--- src/rtl/switch_in_buf.sv ---
// switch_in_buf: switch ingress buffer.
// Byte-serial frames enter on data_in/sw_enable_in and pass through a hold register (HR)
// into a show-ahead FIFO. Each entry carries {data, sof, eof, err}. read_out gives
// almost-full backpressure; a full FIFO mid-frame sends the frame to an overflow state
// that truncates it and marks its terminator with err.
// Optional build macro SW_IN_ADDR_FILTER_EN: drop whole frames whose destination byte
// addresses a port >= NUM_PORTS.
module switch_in_buf #(
  parameter int unsigned DATA_W    = 8,
  parameter int unsigned DEPTH     = 16,
  parameter int unsigned NUM_PORTS = 4,
  parameter int unsigned AFULL     = DEPTH - 2,
  localparam int unsigned PW       = $clog2(NUM_PORTS),
  localparam int unsigned LW       = $clog2(DEPTH) + 1
) (
  input  logic              clk,
  input  logic              rst_n,
  input  logic [DATA_W-1:0] data_in,
  input  logic              sw_enable_in,
  output logic              read_out,
  output logic [DATA_W-1:0] out_data,
  output logic              out_valid,
  input  logic              out_ready,
  output logic              out_sof,
  output logic              out_eof,
  output logic              out_err,
  output logic [PW-1:0]     out_port,
  output logic [LW-1:0]     level,
  output logic [15:0]       drop_cnt
);

  localparam int unsigned AW = $clog2(DEPTH);
  localparam logic [LW-1:0] LvlOne   = LW'(1);
  localparam logic [LW-1:0] AfullLvl = LW'(AFULL);
  localparam logic [AW:0]   PtrOne   = (AW + 1)'(1);

  typedef struct packed {
    logic [DATA_W-1:0] data;
    logic              sof;
    logic              eof;
    logic              err;
  } entry_t;

  typedef enum logic [1:0] {StIdle, StRx, StOvf, StFlush} state_e;

  entry_t            mem [DEPTH];
  logic [AW:0]       wr_ptr_q, rd_ptr_q;
  logic [LW-1:0]     level_q, level_d;
  state_e            state_q, state_d;
  logic [DATA_W-1:0] hr_q, hr_d;
  logic              hr_sof_q, hr_sof_d;
  logic              err_q, err_d;
  logic              drop_q, drop_d;
  logic              cnt_inc;
  logic [15:0]       drop_cnt_q;
  logic              read_out_q;
  logic [PW-1:0]     port_q;
  logic              push, pop, full, empty, can_push, addr_bad;
  entry_t            push_entry, head;

  // Extra pointer MSB distinguishes full from empty when the index bits match.
  assign full     = (wr_ptr_q[AW] != rd_ptr_q[AW]) && (wr_ptr_q[AW-1:0] == rd_ptr_q[AW-1:0]);
  assign empty    = (wr_ptr_q == rd_ptr_q);
  assign pop      = !empty && out_ready;
  // A same-cycle pop frees the slot, so a push into a full FIFO is legal then.
  assign can_push = !full || pop;
  assign head     = mem[rd_ptr_q[AW-1:0]];

`ifdef SW_IN_ADDR_FILTER_EN
  assign addr_bad = |(data_in >> PW);
`else
  assign addr_bad = 1'b0;
`endif

  // Ingress FSM: HR management, FIFO write requests, drop tracking.
  always_comb begin
    state_d    = state_q;
    hr_d       = hr_q;
    hr_sof_d   = hr_sof_q;
    err_d      = err_q;
    drop_d     = drop_q;
    cnt_inc    = 1'b0;
    push       = 1'b0;
    push_entry = '{data: hr_q, sof: hr_sof_q, eof: 1'b0, err: 1'b0};

    // A dropped frame is counted when its envelope falls.
    if (drop_q && !sw_enable_in) begin
      drop_d  = 1'b0;
      cnt_inc = 1'b1;
    end

    unique case (state_q)
      StIdle: begin
        if (sw_enable_in && !drop_q) begin
          if (addr_bad) begin
            drop_d = 1'b1;
          end else begin
            hr_d     = data_in;
            hr_sof_d = 1'b1;
            err_d    = 1'b0;
            state_d  = StRx;
          end
        end
      end
      StRx: begin
        if (sw_enable_in) begin
          if (can_push) begin
            push     = 1'b1;
            hr_d     = data_in;
            hr_sof_d = 1'b0;
          end else begin
            state_d = StOvf;
          end
        end else if (can_push) begin
          push           = 1'b1;
          push_entry.eof = 1'b1;
          state_d        = StIdle;
        end else begin
          state_d = StFlush;
        end
      end
      StOvf: begin
        if (!sw_enable_in) begin
          err_d   = 1'b1;
          state_d = StFlush;
        end
      end
      StFlush: begin
        // A new frame cannot start while the terminator is still pending.
        if (sw_enable_in && !drop_q) drop_d = 1'b1;
        if (can_push) begin
          push           = 1'b1;
          push_entry.eof = 1'b1;
          push_entry.err = err_q;
          state_d        = StIdle;
        end
      end
      default: state_d = StIdle;
    endcase
  end

  // Occupancy next-state.
  always_comb begin
    level_d = level_q;
    if (push && !pop) begin
      level_d = level_q + LvlOne;
    end else if (!push && pop) begin
      level_d = level_q - LvlOne;
    end
  end

  // FIFO storage; contents need no reset since the pointers define validity.
  always_ff @(posedge clk) begin
    if (push) mem[wr_ptr_q[AW-1:0]] <= push_entry;
  end

  // State, pointers, counters and registered status outputs.
  always_ff @(posedge clk or negedge rst_n) begin
    if (!rst_n) begin
      state_q    <= StIdle;
      hr_q       <= '0;
      hr_sof_q   <= 1'b0;
      err_q      <= 1'b0;
      drop_q     <= 1'b0;
      wr_ptr_q   <= '0;
      rd_ptr_q   <= '0;
      level_q    <= '0;
      read_out_q <= 1'b0;
      drop_cnt_q <= '0;
      port_q     <= '0;
    end else begin
      state_q    <= state_d;
      hr_q       <= hr_d;
      hr_sof_q   <= hr_sof_d;
      err_q      <= err_d;
      drop_q     <= drop_d;
      level_q    <= level_d;
      read_out_q <= (level_d >= AfullLvl) || (state_d == StOvf) || (state_d == StFlush);
      if (push) wr_ptr_q <= wr_ptr_q + PtrOne;
      if (pop) begin
        rd_ptr_q <= rd_ptr_q + PtrOne;
        if (head.sof) port_q <= head.data[PW-1:0];
      end
      if (cnt_inc && (drop_cnt_q != 16'hFFFF)) drop_cnt_q <= drop_cnt_q + 16'd1;
    end
  end

  assign read_out  = read_out_q;
  assign level     = level_q;
  assign drop_cnt  = drop_cnt_q;
  assign out_valid = !empty;
  assign out_data  = empty ? '0 : head.data;
  assign out_sof   = !empty && head.sof;
  assign out_eof   = !empty && head.eof;
  assign out_err   = !empty && head.err;
  // Bypass the port while a start-of-frame sits at the head, else hold the last one.
  assign out_port  = (!empty && head.sof) ? head.data[PW-1:0] : port_q;

endmodule

--- config.mk ---
export PLATFORM = ihp-sg13g2
export DESIGN_NAME = switch_in_buf
export DESIGN_NICKNAME = d
export VERILOG_FILES = /design/src/rtl/switch_in_buf.sv
export SDC_FILE = /design/constraint.sdc
export NUM_CORES = 1
export LEC_CHECK = 0
export BUFFER_PORTS_ARGS = -buffer_cell sg13g2_buf_2
export CORE_MARGIN = 20
export CORE_UTILIZATION = 40
export CTS_CLUSTER_DIAMETER = 100
export DETAILED_ROUTE_END_ITERATION = 10
export SETUP_SLACK_MARGIN = 0.15
export SLEW_MARGIN = 20
export SYNTH_ARGS = -nofsm -noshare
export SYNTH_HDL_FRONTEND = slang
export SYNTH_SLANG_ARGS = --single-unit
--- constraint.sdc ---
create_clock -name clk -period 1.91 [get_ports clk]
set_input_delay 0.382 -clock clk [delete_from_list [all_inputs] [get_ports clk]]
set_output_delay 0.382 -clock clk [all_outputs]
set_load 0.01 [all_outputs]
# [Word-level counts from Yosys, hierarchy flattened]
# Memories as Yosys holds them, arrays and structs flattened.
# Cells that the tools add are included.
# W data, S select, Z words.
[totals] register_bits=47 mem_bits_rw=176 in_bits=12 out_inout_bits=36 wordCells=91 memories=1
[op_classes] add_sub_neg=5 order_cmp=1 n_eq_ne=13 mux=34 reduce_logical=26
[memory_table] name="mem" depth=16 word_bits=11 rd=1 rd_clocked_by_memory_dff=0 write_ports=1 line_no="46" text="entry_t mem [DEPTH];"
[op_table] operator="$mux W8" n=4
[op_table] operator="$add A16 B1 Y16 const B" n=1
[op_table] operator="$mux W2" n=8
[op_table] operator="$ne A16 B16 Y1 const B" n=1
[op_table] operator="$pmux W8 S2" n=1
[op_table] operator="$add A5 B1 Y5 const B" n=3
[op_table] operator="$mux W1" n=15
[op_table] operator="$logic_and A1 B1 Y1" n=10
[op_table] operator="$mux W5" n=2
[op_table] operator="$eq A2 B2 Y1 const B" n=4
[op_table] operator="$ne A2 B2 Y1 const B" n=4
[op_table] operator="$pmux W2 S4" n=1
[op_table] operator="$logic_not A1 Y1" n=6
[op_table] operator="$pmux W1 S2" n=3
[op_table] operator="$eq A5 B5 Y1" n=1
[op_table] operator="$ge A5 B4 Y1 const B" n=1
[op_table] operator="$sub A5 B1 Y5 const B" n=1
[op_table] operator="$eq A4 B4 Y1" n=1
[op_table] operator="$reduce_and A4 Y1" n=1
[op_table] operator="$reduce_bool A2 Y1" n=2
[op_table] operator="$logic_or A1 B1 Y1" n=3
[op_table] operator="$reduce_and A3 Y1" n=1
[op_table] operator="$eq A2 B1 Y1 const B" n=1
[op_table] operator="$logic_not A2 Y1" n=1
[op_table] operator="other kinds (3)" n=3

# [Longest topological paths before layout]
# Gate-level depths: netlist of the first run.
[depth] depth_word=13 depth_mapped=11 mapped_depth_nobuf=6

# [Worst setup path before layout of the first run]
# OpenSTA, ideal clock, no wires.
[synth_path] path_type="reg2out" from="register rd_ptr_q[0]" to="output out_data[2]" t_arrival_ns=1.196 required_time_ns=1.528 path_slack_ns=0.332 stages_incl_launch_ff=7 path_buffers=3 path_cell_list="dfrbpq_1 buf_2 buf_2 buf_2 mux4_1 mux4_1 and2_1"
[synth_between] elab_chain_len=2 elab_cells_between_ends=3 cone_classes="eq/ne (1); mux (1); memory (1)"
[synth_lines] element="start, declared" line_no="47" text="logic [AW:0] wr_ptr_q, rd_ptr_q;"
[synth_lines] element="start signal, assigned" line_no="181" text="rd_ptr_q <= rd_ptr_q + PtrOne;"
[synth_lines] element="$mem_v2 Z16 W11 / $eq A5 B5 Y1 (equally long branches)"
[synth_lines] element="$mux W8 (*)" line_no="192" text="assign out_data = empty ? '0 : head.data;"
[synth_lines] element="end, declared" line_no="21" text="output logic [DATA_W-1:0] out_data,"
# Every way passes the cells marked *; elsewhere a longest branch is shown, timed or not.

# [Worst setup path after layout of the first run]
[layout_path] from="register rd_ptr_q[0]" to="output out_port[1]"
[layout_between] elab_chain_len=4 elab_cells_between_ends=5 cone_classes="eq/ne (1); mux (1); reduce/logical (2); memory (1)"
[layout_lines] element="branches (longest 3 deep; another with $mem_v2 Z16 W11)"
[layout_lines] element="$mux W2 (*)" line_no="197" text="assign out_port = (!empty && head.sof) ? head.data[PW-1:0] : port_q;"
[layout_lines] element="end, declared" line_no="27" text="output logic [PW-1:0] out_port,"
# Mark *: on every way between the ends.

==> results of run 1 <==
[metrics by stage]
step | instances | cell area [µm²]
6_report | 1042 | 22700
5_1_grt | 1042 | 22700
4_1_cts | 1035 | 22500
3_5_place_dp | 993 | 20900
3_3_place_gp | 993 | 20900
2_1_floorplan | 927 | 20500
[logic make-up after synthesis]
kind of cell           Yosys count  synth area share (%)
other                            1                0.0378
AO/OA/AOI/OAI                   33                  1.68
buffers and inverters           87                  4.46
flip-flops                     223                  56.9
XOR/XNOR                        31                  2.34
multiplexers                   241                  28.3
AND/OR/NAND/NOR                136                  6.30
[flip-flops by register name, summed over array words and instances (netlist names), 2 cells and up]
name,cells
level,5
rd_ptr_q,5
drop_cnt,16
state_q,2
hr_q,8
mem,176
port_q,2
wr_ptr_q,5
[synth_stat cells, types with 5 or more instances]
cell type / instances / area share (%)
dfrbpq_1: 223 / 57
buf_2: 23 / 1.1
xor2_1: 8 / 0.60
nand2_1: 29 / 1.1
buf_4: 14 / 1.1
mux4_1: 53 / 11
o21ai_1: 14 / 0.66
nor2_1: 28 / 1.1
and4_1: 6 / 0.45
buf_1: 33 / 1.2
mux2_1: 188 / 18
a21oi_1: 12 / 0.57
and2_1: 16 / 0.76
nor3_1: 5 / 0.24
and3_1: 5 / 0.33
xnor2_1: 23 / 1.7
inv_1: 12 / 0.34
nand3_1: 20 / 0.94
nor2b_1: 11 / 0.52
[metal layers]
metal,vias to the layer above,share of wire [%]
Metal2,2860,52
Metal1,3323,-
Metal5,-,0.054
Metal3,45,47
Metal4,2,0.78
[placed cells by master (no fill, tap or decap), types with 5 or more instances in the layout]
cell and count:
dfrbpq_1 217, mux2_1 188, tiehi 176, buf_2 75, buf_1 57, mux4_1 53
buf_16 32, nor2_1 26, nand2_1 25, xnor2_1 23, nand3_1 20, buf_4 17
and2_1 16, o21ai_1 14, inv_1 13, a21oi_1 11, nor2b_1 10, xor2_1 8
buf_8 8, dfrbpq_2 6, and4_1 5, nor3_1 5
[worst paths after layout]
kind                                          from                      end  slack, ps  depth (start not counted)
max                        rd_ptr_q[0]$_DFFE_PN0P_              out_port[1]         80                          9
min                                     data_in[6]      hr_q[6]$_DFFE_PN0P_        270                          2
max reg2reg                wr_ptr_q[1]$_DFFE_PN0P_     mem[11][2]$_DFFE_PP_        210                          9
min reg2reg                    mem[1][1]$_DFFE_PP_      mem[1][1]$_DFFE_PP_        290                          2
max in group asynchronous                    rst_n  wr_ptr_q[2]$_DFFE_PN0P_       1030                          3
min in group asynchronous                    rst_n      hr_q[0]$_DFFE_PN0P_        440                          1
[final cells by class]
type / instances / area, µm²
fill: 2586 / 24400
multi-input combinational: 441 / 7450
clock inverter: 1 / 5.44
tie: 176 / 1280
timing repair buffer: 156 / 1590
clock buffer: 33 / 1390
inverter: 12 / 65.3
sequential: 223 / 10900
[power by group through the flow]
| stage | clock network, mW | logic (mW) | registers [mW] |
|---|---|---|---|
| 2_1_floorplan | 0 | 4.58 | 9.43 |
| 3_3_place_gp | 0 | 5.57 | 9.84 |
| 3_5_place_dp | 0 | 5.63 | 9.85 |
| 4_1_cts | 3.65 | 5.89 | 9.81 |
| 5_1_grt | 3.81 | 6.40 | 9.96 |
| 6_report | 3.60 | 5.95 | 9.79 |
[worst max-delay path, stage by stage (launching register included)]
cell	delay, ps
dfrbpq_2	210
buf_16	90
buf_16	80
mux4_1	230
mux2_1	130
nand2_2	40
o21ai_1	50
buf_2	110
mux2_1	120
buf_2	90
[repair_timing]
action / CTS / global route
hold buffers: 0 / 0
pin swaps: 3 / 3
setup buffers: 8 / 7
hold endpoints to repair: 0 / 0
gates resized for setup: 29 / 29
endpoints found under the setup margin: 14 / 51
cloned: 0 / 0
==> impl_metrics.yaml, run 1 <==
setup_path:
  start_kind: "flop"
  critPathRequiredTime_ps: 1530
  worst-setup-path-type: "reg2out"
  crit_path_end_kind: "output pin"
  arrival_ps: 1450
  cp_max_fo: 8
layout:
  fin_nets: 1055
  diodes: 0
  layout-drive-gt1-share_pct: 14.5
  final_util_pct: 48.2
  syn_to_final_growth_pct: 18.3
global_routing:
  grt_pass1_wl_um: 49600
  grt_pass1_vias: 6697
  globalRoutemetal2Util_pct: 15.3
  grt_max_degree: 9
  grt_usage_pct: 6.50
  gr-total-overflow: 0
  top_usage_layer: "Metal2"
  antenna_found_initial: 0
  grt.metal4_usage_pct: 0
  grt_util_metal3_pct: 11.1
routing:
  wl_metal2_um: 17100
  wl_per_cell_um: 31.7
  ant_nets: 0
  first_pass_iters: 4
  dr_wl_metal4_um: 257
  vias: 6230
  drc: 0
  wl_metal3_um: 15700
  wirelength_um: 33100
  vias_per_cell: 5.98
  first_iter_violations: 165
clock_network:
  cts.sinks: 223
  cts_tree: "built"
  cts_buffers: 33
  cts_root_buffer: "buf_8"
  h-tree-depth: 2
  clk_latency_ps: 300
  cts_buffer_depth: 3
  clk_pin_slew_ps: 30
synthesis:
  synth_cell_type_count: 34
  ys_ff_latch: 223
  synth_ff_type: "dfrbpq_1"
  netlist_area_um2: 19200
  avgSynthCellArea_um2: 25.5
  seq_area_frac_synth_pct: 56.9
  syn_inst: 752
  yosysWarnings: 1
status:
  status: "completed"
die:
  die_height_um: 259
  die_w_um: 259
  ios: 48
  die-area_um2: 67100
  initial_core_util_pct: 40.7
  core_um2: 47200
  tap_cells: 0
  rows: 57
sta:
  fmaxAchievable_mhz: 547
  tightest_slew_ps: 304
  period_minus_slack_ps: 1830
  fin_ws_ps: 83.0
  hold_violations: 0
  fin_crit_sh_pct: 95.7
  setup_violations: 0
  hold_ws_ps: 271
  relSlewSlack_pct: 87.9
  drv_fanout: 0
  rsz0062_at_grt: "yes"
  skew_ps: 5.26
  slew_viol_final: 0
  setup_tns_ps: 0
pwr:
  p_seq_share_pct: 50.6
  netSwitchingPower_mw: 4.46
  max-vdd-ir-drop_v: 0.00945
  power_density_nw_per_um2: 852
  p_sw_share_pct: 23.1
  p_total_mw: 19.3
  p_comb_share_pct: 30.8
  p_clk_share_pct: 18.6
  power.leakage_nw: 1690
  intPower_mw: 14.9
placed_design:
  place_ws_ps: 173
  io_buffers: 47
  gp_congestion: 0.477
  dp_hpwl_um: 24200
hold_path:
  hp-class: "in2reg"
flow_run:
  max_cap_violations: 0
No activity file was read; power rests on OpenSTA's default activity.
==> inputs of run 2 (changes only) <==
--- a/config.mk
+++ b/config.mk
@@ -5,6 +5,7 @@
 export SDC_FILE = /design/constraint.sdc
 export NUM_CORES = 1
 export LEC_CHECK = 0
+export ABC_AREA = 1
 export BUFFER_PORTS_ARGS = -buffer_cell sg13g2_buf_2
 export CORE_MARGIN = 20
 export CORE_UTILIZATION = 40
==> run 2 against run 1 <==
Net effect: the run now ends with negative setup slack unresolved; highest routed layer unchanged; area after synthesis decreased by 0.29%; clock-buffer cell count unchanged; cell count increased by 50%; critical path type is now reg2reg.
==> impl_metrics.yaml, run 2 <==
synthesis:
  yosysWarnings: 1
  seq_area_frac_synth_pct: 57.1
  synth_ff_type: "dfrbpq_1"
  syn_inst: 1185
  ys_ff_latch: 223
  synth_cell_type_count: 26
  synth.area.top_cells: "dfrbpq_1 57%, o21ai_1 9.7%, nand2_1 9.6%"
  netlist_area_um2: 19100
  synth_most_common_cell: "nand2_1"
  synth_top_area_share_pct: 57.1
  synth_top_cells_by_count: "252 x nand2_1, 223 x dfrbpq_1, 204 x o21ai_1"
  avgSynthCellArea_um2: 16.2
  yosysTopAreaCell: "dfrbpq_1"
global_routing:
  grt_pass1_wl_um: 61700
  grt_max_degree: 9
  gr-total-overflow: 0
  grt_pass1_vias: 9138
  grt_usage_pct: 7.86
  antenna_found_initial: 0
hold_path:
  min-delay-start: "data_in[1]"
  whs_path_depth: 3
  holdPathEnd: "hr_q[1]$_DFFE_PN0P_"
  hp-class: "in2reg"
pwr:
  max-vdd-ir-drop_v: 0.00884
  power.leakage_nw: 1580
  p_total_mw: 19.9
  power_density_nw_per_um2: 824
sta:
  fmaxAchievable_mhz: 516
  hold_ws_ps: 254
  slew_viol_final: 0
  drv_fanout: 0
  setup_violations: 8
  period_minus_slack_ps: 1940
  hold_violations: 0
  tightest_slew_ps: 323
  relSlewSlack_pct: 87.1
  fin_crit_sh_pct: 101
  rsz0062_at_grt: "yes"
  fin_ws_ps: -27.9
  skew_ps: 9.49
placed_design:
  gp_congestion: 0.477
  place_ws_ps: -59.0
  io_buffers: 47
  dpl_cell_area_um2: 21600
  dp_hpwl_um: 29600
status:
  status: "finished, violations left"
  violations: "negative setup slack"
routing:
  vias_per_cell: 5.83
  ant_nets: 0
  wl_per_cell_um: 25.8
  first_pass_iters: 5
  vias: 9134
  first_iter_violations: 475
  wirelength_um: 40300
  drc: 0
setup_path:
  crit_path_max_incr_delay_ps: 230
  critPathRequiredTime_ps: 2080
  crit_path_end_kind: "flop"
  rr_worst_depth: 20
  cp_max_fo: 8
  start_kind: "flop"
  arrival_ps: 2110
  r2r_slack_ps: -30
  r2r_end: "port_q[0]$_DFFE_PN0P_"
  crit_chain: "nor2_2, buf_8, buf_16, a21oi_2, nand3_1, a21o_1, nand3_1, buf_1, buf_1, buf_1, buf_1, buf_1, buf_2, buf_1, buf_1, buf_1, buf_1, nor2_2, nand2_2, o21ai_1"
  critPathMostFrequentCell: "buf_1"
  worst-setup-path-type: "reg2reg"
  r2r-start: "rd_ptr_q[0]$_DFFE_PN0P_"
  cp_slowest_cell: "dfrbpq_2"
layout:
  layout_common_cells: "241 x nand2_1, 218 x dfrbpq_1, 204 x o21ai_1"
  layout-drive-gt1-share_pct: 15.8
  fin_nets: 1579
  final_cell_area_um2: 24100
  fillers: 2658
  diodes: 0
  largest_register_ffs: 176
  final_common_cell: "nand2_1"
  final_util_pct: 51.2
  syn_to_final_growth_pct: 25.8
clock_network:
  cts.sinks: 223
  cts_tree: "built"
  cts_buffers: 33
  cts_root_buffer: "buf_8"
  cts_hold_buf: 0
  cts_buffer_depth: 3
  clk_latency_ps: 310
  clk_pin_slew_ps: 30
  h-tree-depth: 2
die:
  die_w_um: 259
  tap_cells: 0
  die_height_um: 259
  initial_core_util_pct: 40.7
  core_um2: 47100
  rows: 57
  die-area_um2: 67000
  ios: 48
flow_run:
  max_cap_violations: 0
[run 2: changes by cell type after synthesis, sizes merged, moves of 15 or more]
cell	before	now
nand2	29	274
nand2b	4	66
mux4	53	0
nand3	20	86
buf	75	90
mux2	188	3
inv	12	48
o21ai	14	204
and2	16	0
a21oi	13	63
a22oi	3	19
[run 2: metrics by stage]
stage	std cells	TNS [ps]
floorplan	1360	0
global placement	1479	-49.9
detailed placement	1479	-61.1
CTS	1546	0
global route	1566	-1390
finish	1566	-118
[run 2: layer usage]
| layer | routed length (µm) | track usage (%) | share of wire (%) |
|---|---|---|---|
| Metal5 | 8 | 0 | 0.020 |
| Metal4 | 1480 | 0.196 | 3.7 |
| Metal3 | 17300 | 12.5 | 43 |
| Metal2 | 21600 | 19.4 | 53 |
[run 2: cells by family after synthesis]
group	synth area share, %
buf+inv	5.05
simple gates	21.3
xor+xnor	1.59
mux	0.284
flops	57.1
other cells	0.0379
compound gates	14.7
[run 2: repair_timing]
action | 4_1_cts | 5_1_grt
setup buffers | 33 | 20
setup endpoints to repair | 25 | 128
pin swaps | 25 | 38
resized for setup | 101 | 48
[run 2: final cells by class]
class	count	area [µm²]	share of cell area, %
Tie cell	176	1280	5.30
Multi-Input combinational cell	823	7440	30.9
Inverter	48	290	1.21
Timing Repair Buffer	262	2750	11.4
Sequential cell	223	10900	45.4
Clock inverter	1	5.44	0.0226
Clock buffer	33	1390	5.76
[run 2: how the worst max path moves through the flow]
| stage | startpoint | end | slack [ps] | depth (start not counted) |
|---|---|---|---|---|
| floorplan | rd_ptr_q[1]$_DFFE_PN0P_ | out_data[3] | 190 | 9 |
| detailed placement | rd_ptr_q[0]$_DFFE_PN0P_ | out_data[6] | -60 | 9 |
| global route | rd_ptr_q[0]$_DFFE_PN0P_ | out_data[5] | -140 | 11 |
| global placement | rd_ptr_q[0]$_DFFE_PN0P_ | out_data[6] | -50 | 9 |
| CTS | rd_ptr_q[0]$_DFFE_PN0P_ | out_port[1] | 10 | 10 |
| finish | rd_ptr_q[0]$_DFFE_PN0P_ | port_q[0]$_DFFE_PN0P_ | -30 | 20 |
[run 2: report_power, final]
part	internal (mW)	switching [mW]	total [mW]
Sequential	8.99	0.733	9.73
Clock	2.31	1.33	3.64
Combinational	2.79	3.70	6.49
Total	14.1	5.75	19.9
[run 2: critical path, delay by kind of cell (launching register included)]
kind	cells	cell delay, ps
compound gates	3	200
buf+inv	12	890
flops	1	230
simple gates	5	470
==> inputs of run 3 (changes only) <==
--- a/config.mk
+++ b/config.mk
@@ -7,10 +7,13 @@
 export LEC_CHECK = 0
 export ABC_AREA = 1
 export BUFFER_PORTS_ARGS = -buffer_cell sg13g2_buf_2
+export CELL_PAD_IN_SITES_DETAIL_PLACEMENT = 1
+export CELL_PAD_IN_SITES_GLOBAL_PLACEMENT = 1
 export CORE_MARGIN = 20
 export CORE_UTILIZATION = 40
 export CTS_CLUSTER_DIAMETER = 100
 export DETAILED_ROUTE_END_ITERATION = 10
+export PLACE_DENSITY_LB_ADDON = 0.1
 export SETUP_SLACK_MARGIN = 0.15
 export SLEW_MARGIN = 20
 export SYNTH_ARGS = -nofsm -noshare
==> run 3 against run 2 <==
Net effect: the run still ends with negative setup slack unresolved; cell count grew 2.8%; clock power is essentially flat; clock-buffer cell count is the same; critical path depth shrank 9; wire length grew 19%; register-to-register slack gained 40 ps; die area is the same; combinational power grew 13%; sequential power grew 0.4%; clock skew shrank 4.3 ps; highest routed layer unchanged.
==> impl_metrics.yaml, run 3 (synthesis gave the netlist of run 2 again) <==
clock_network:
  h-tree-depth: 2
  cts_buffer_depth: 3
  clk_latency_ps: 300
  clk_pin_slew_ps: 30
  cts_root_buffer: "buf_8"
  cts_buffers: 33
  cts_hold_buf: 0
  cts.sinks: 223
  cts_tree: "built"
layout:
  fin_nets: 1623
  layout_common_cells: "218 x dfrbpq_1, 207 x nand2_1, 204 x o21ai_1"
  largest_register_ffs: 176
  diodes: 0
  final_common_cell: "dfrbpq_1"
  final_cell_area_um2: 25600
  layout-drive-gt1-share_pct: 21.4
  stdcell_count: 1610
  syn_to_final_growth_pct: 33.8
placed_design:
  place_inst: 1472
  dp_hpwl_um: 33400
  place_ws_ps: 0.0802
  io_buffers: 47
  dpl_cell_area_um2: 21500
  gp_congestion: 0.477
die:
  core_um2: 47100
  tap_cells: 0
  die_height_um: 259
  initial_core_util_pct: 40.7
  die_w_um: 259
  die-area_um2: 67000
  ios: 48
  rows: 57
sta:
  period_minus_slack_ps: 1970
  slew_viol_final: 0
  fin_crit_sh_pct: 103
  relSlewSlack_pct: 86.6
  hold_violations: 0
  tightest_slew_ps: 336
  drv_fanout: 0
  setup_violations: 9
  fin_ws_ps: -62.2
  fmaxAchievable_mhz: 507
  setup_tns_ps: -252
  skew_ps: 5.24
  rsz0062_at_grt: "yes"
setup_path:
  crit_path_end_kind: "output pin"
  start_kind: "flop"
  worst-setup-path-type: "reg2out"
  cp_max_fo: 6
  arrival_ps: 1590
  critPathRequiredTime_ps: 1530
pwr:
  max-vdd-ir-drop_v: 0.0226
  power_density_nw_per_um2: 810
  power.leakage_nw: 1370
  p_total_mw: 20.8
global_routing:
  gr-total-overflow: 0
  antenna_found_initial: 0
  grt_pass1_vias: 9506
  grt_max_degree: 9
  grt_pass1_wl_um: 68100
  grt_usage_pct: 8.86
routing:
  first_pass_iters: 4
  wl_per_cell_um: 29.7
  wirelength_um: 47800
  ant_nets: 0
  vias_per_cell: 5.84
  first_iter_violations: 405
  drc: 0
  vias: 9407
flow_run:
  max_cap_violations: 0
status:
  violations: "negative setup slack"
  status: "finished, violations left"
hold_path:
  hp-class: "in2reg"
## run 3: worst paths after layout
check / start / cells past startpoint / to / slack [ps]
max reg2reg: rd_ptr_q[0]$_DFFE_PN0P_ / 15 / mem[1][2]$_DFFE_PP_ / 10
min: data_in[3] / 3 / hr_q[3]$_DFFE_PN0P_ / 260
max in group asynchronous: rst_n / 3 / wr_ptr_q[1]$_DFFE_PN0P_ / 1170
min in group asynchronous: rst_n / 1 / drop_cnt[9]$_DFFE_PN0P_ / 330
min reg2reg: mem[5][0]$_DFFE_PP_ / 2 / mem[5][0]$_DFFE_PP_ / 280
max: rd_ptr_q[0]$_DFFE_PN0P_ / 11 / out_port[0] / -60
## run 3: worst max-delay path: stages (launching register included)
cell      delay [ps]
dfrbpq_2         240
buf_8            100
nor2_2           110
buf_2            120
a22oi_1           70
a21oi_1          100
or3_1            140
nand3_1          120
inv_2             90
nand2_2           60
o21ai_1           40
buf_2            100
## run 3: power by group
group          internal, mW  switching [mW]
combinational          3.28            4.04
clock                  2.31            1.35
sequential             8.99           0.777
## run 3: cell type report
class	instances	area, µm²
Inverter	48	301
Tie cell	176	1280
Multi-Input combinational cell	823	7650
Clock inverter	1	5.44
Timing Repair Buffer	306	4070
Clock buffer	33	1390
Fill cell	3090	21400
Sequential cell	223	10900
## run 3: layer usage
metal	vias up	routed length [µm]	GRT usage (%)
Metal5	-	3	0
Metal4	2	1970	0.170
Metal3	171	20700	14.5
Metal2	4425	25200	21.4
Metal1	4809	-	-
## run 3: repair_timing
action                                  4_1_cts  5_1_grt
resized for setup                           142      160
pin swaps                                    44       43
setup buffers                                38       66
endpoints found under the setup margin       39      176
hold endpoints to repair                      0        0
## run 3: per-stage QoR
stage	util [%]	hold WS, ps
after global routing	54.5	231
after global placement	45.6	274
after detailed placement	45.6	279
final	54.5	262
after CTS	50.9	240
after floorplan	-	266
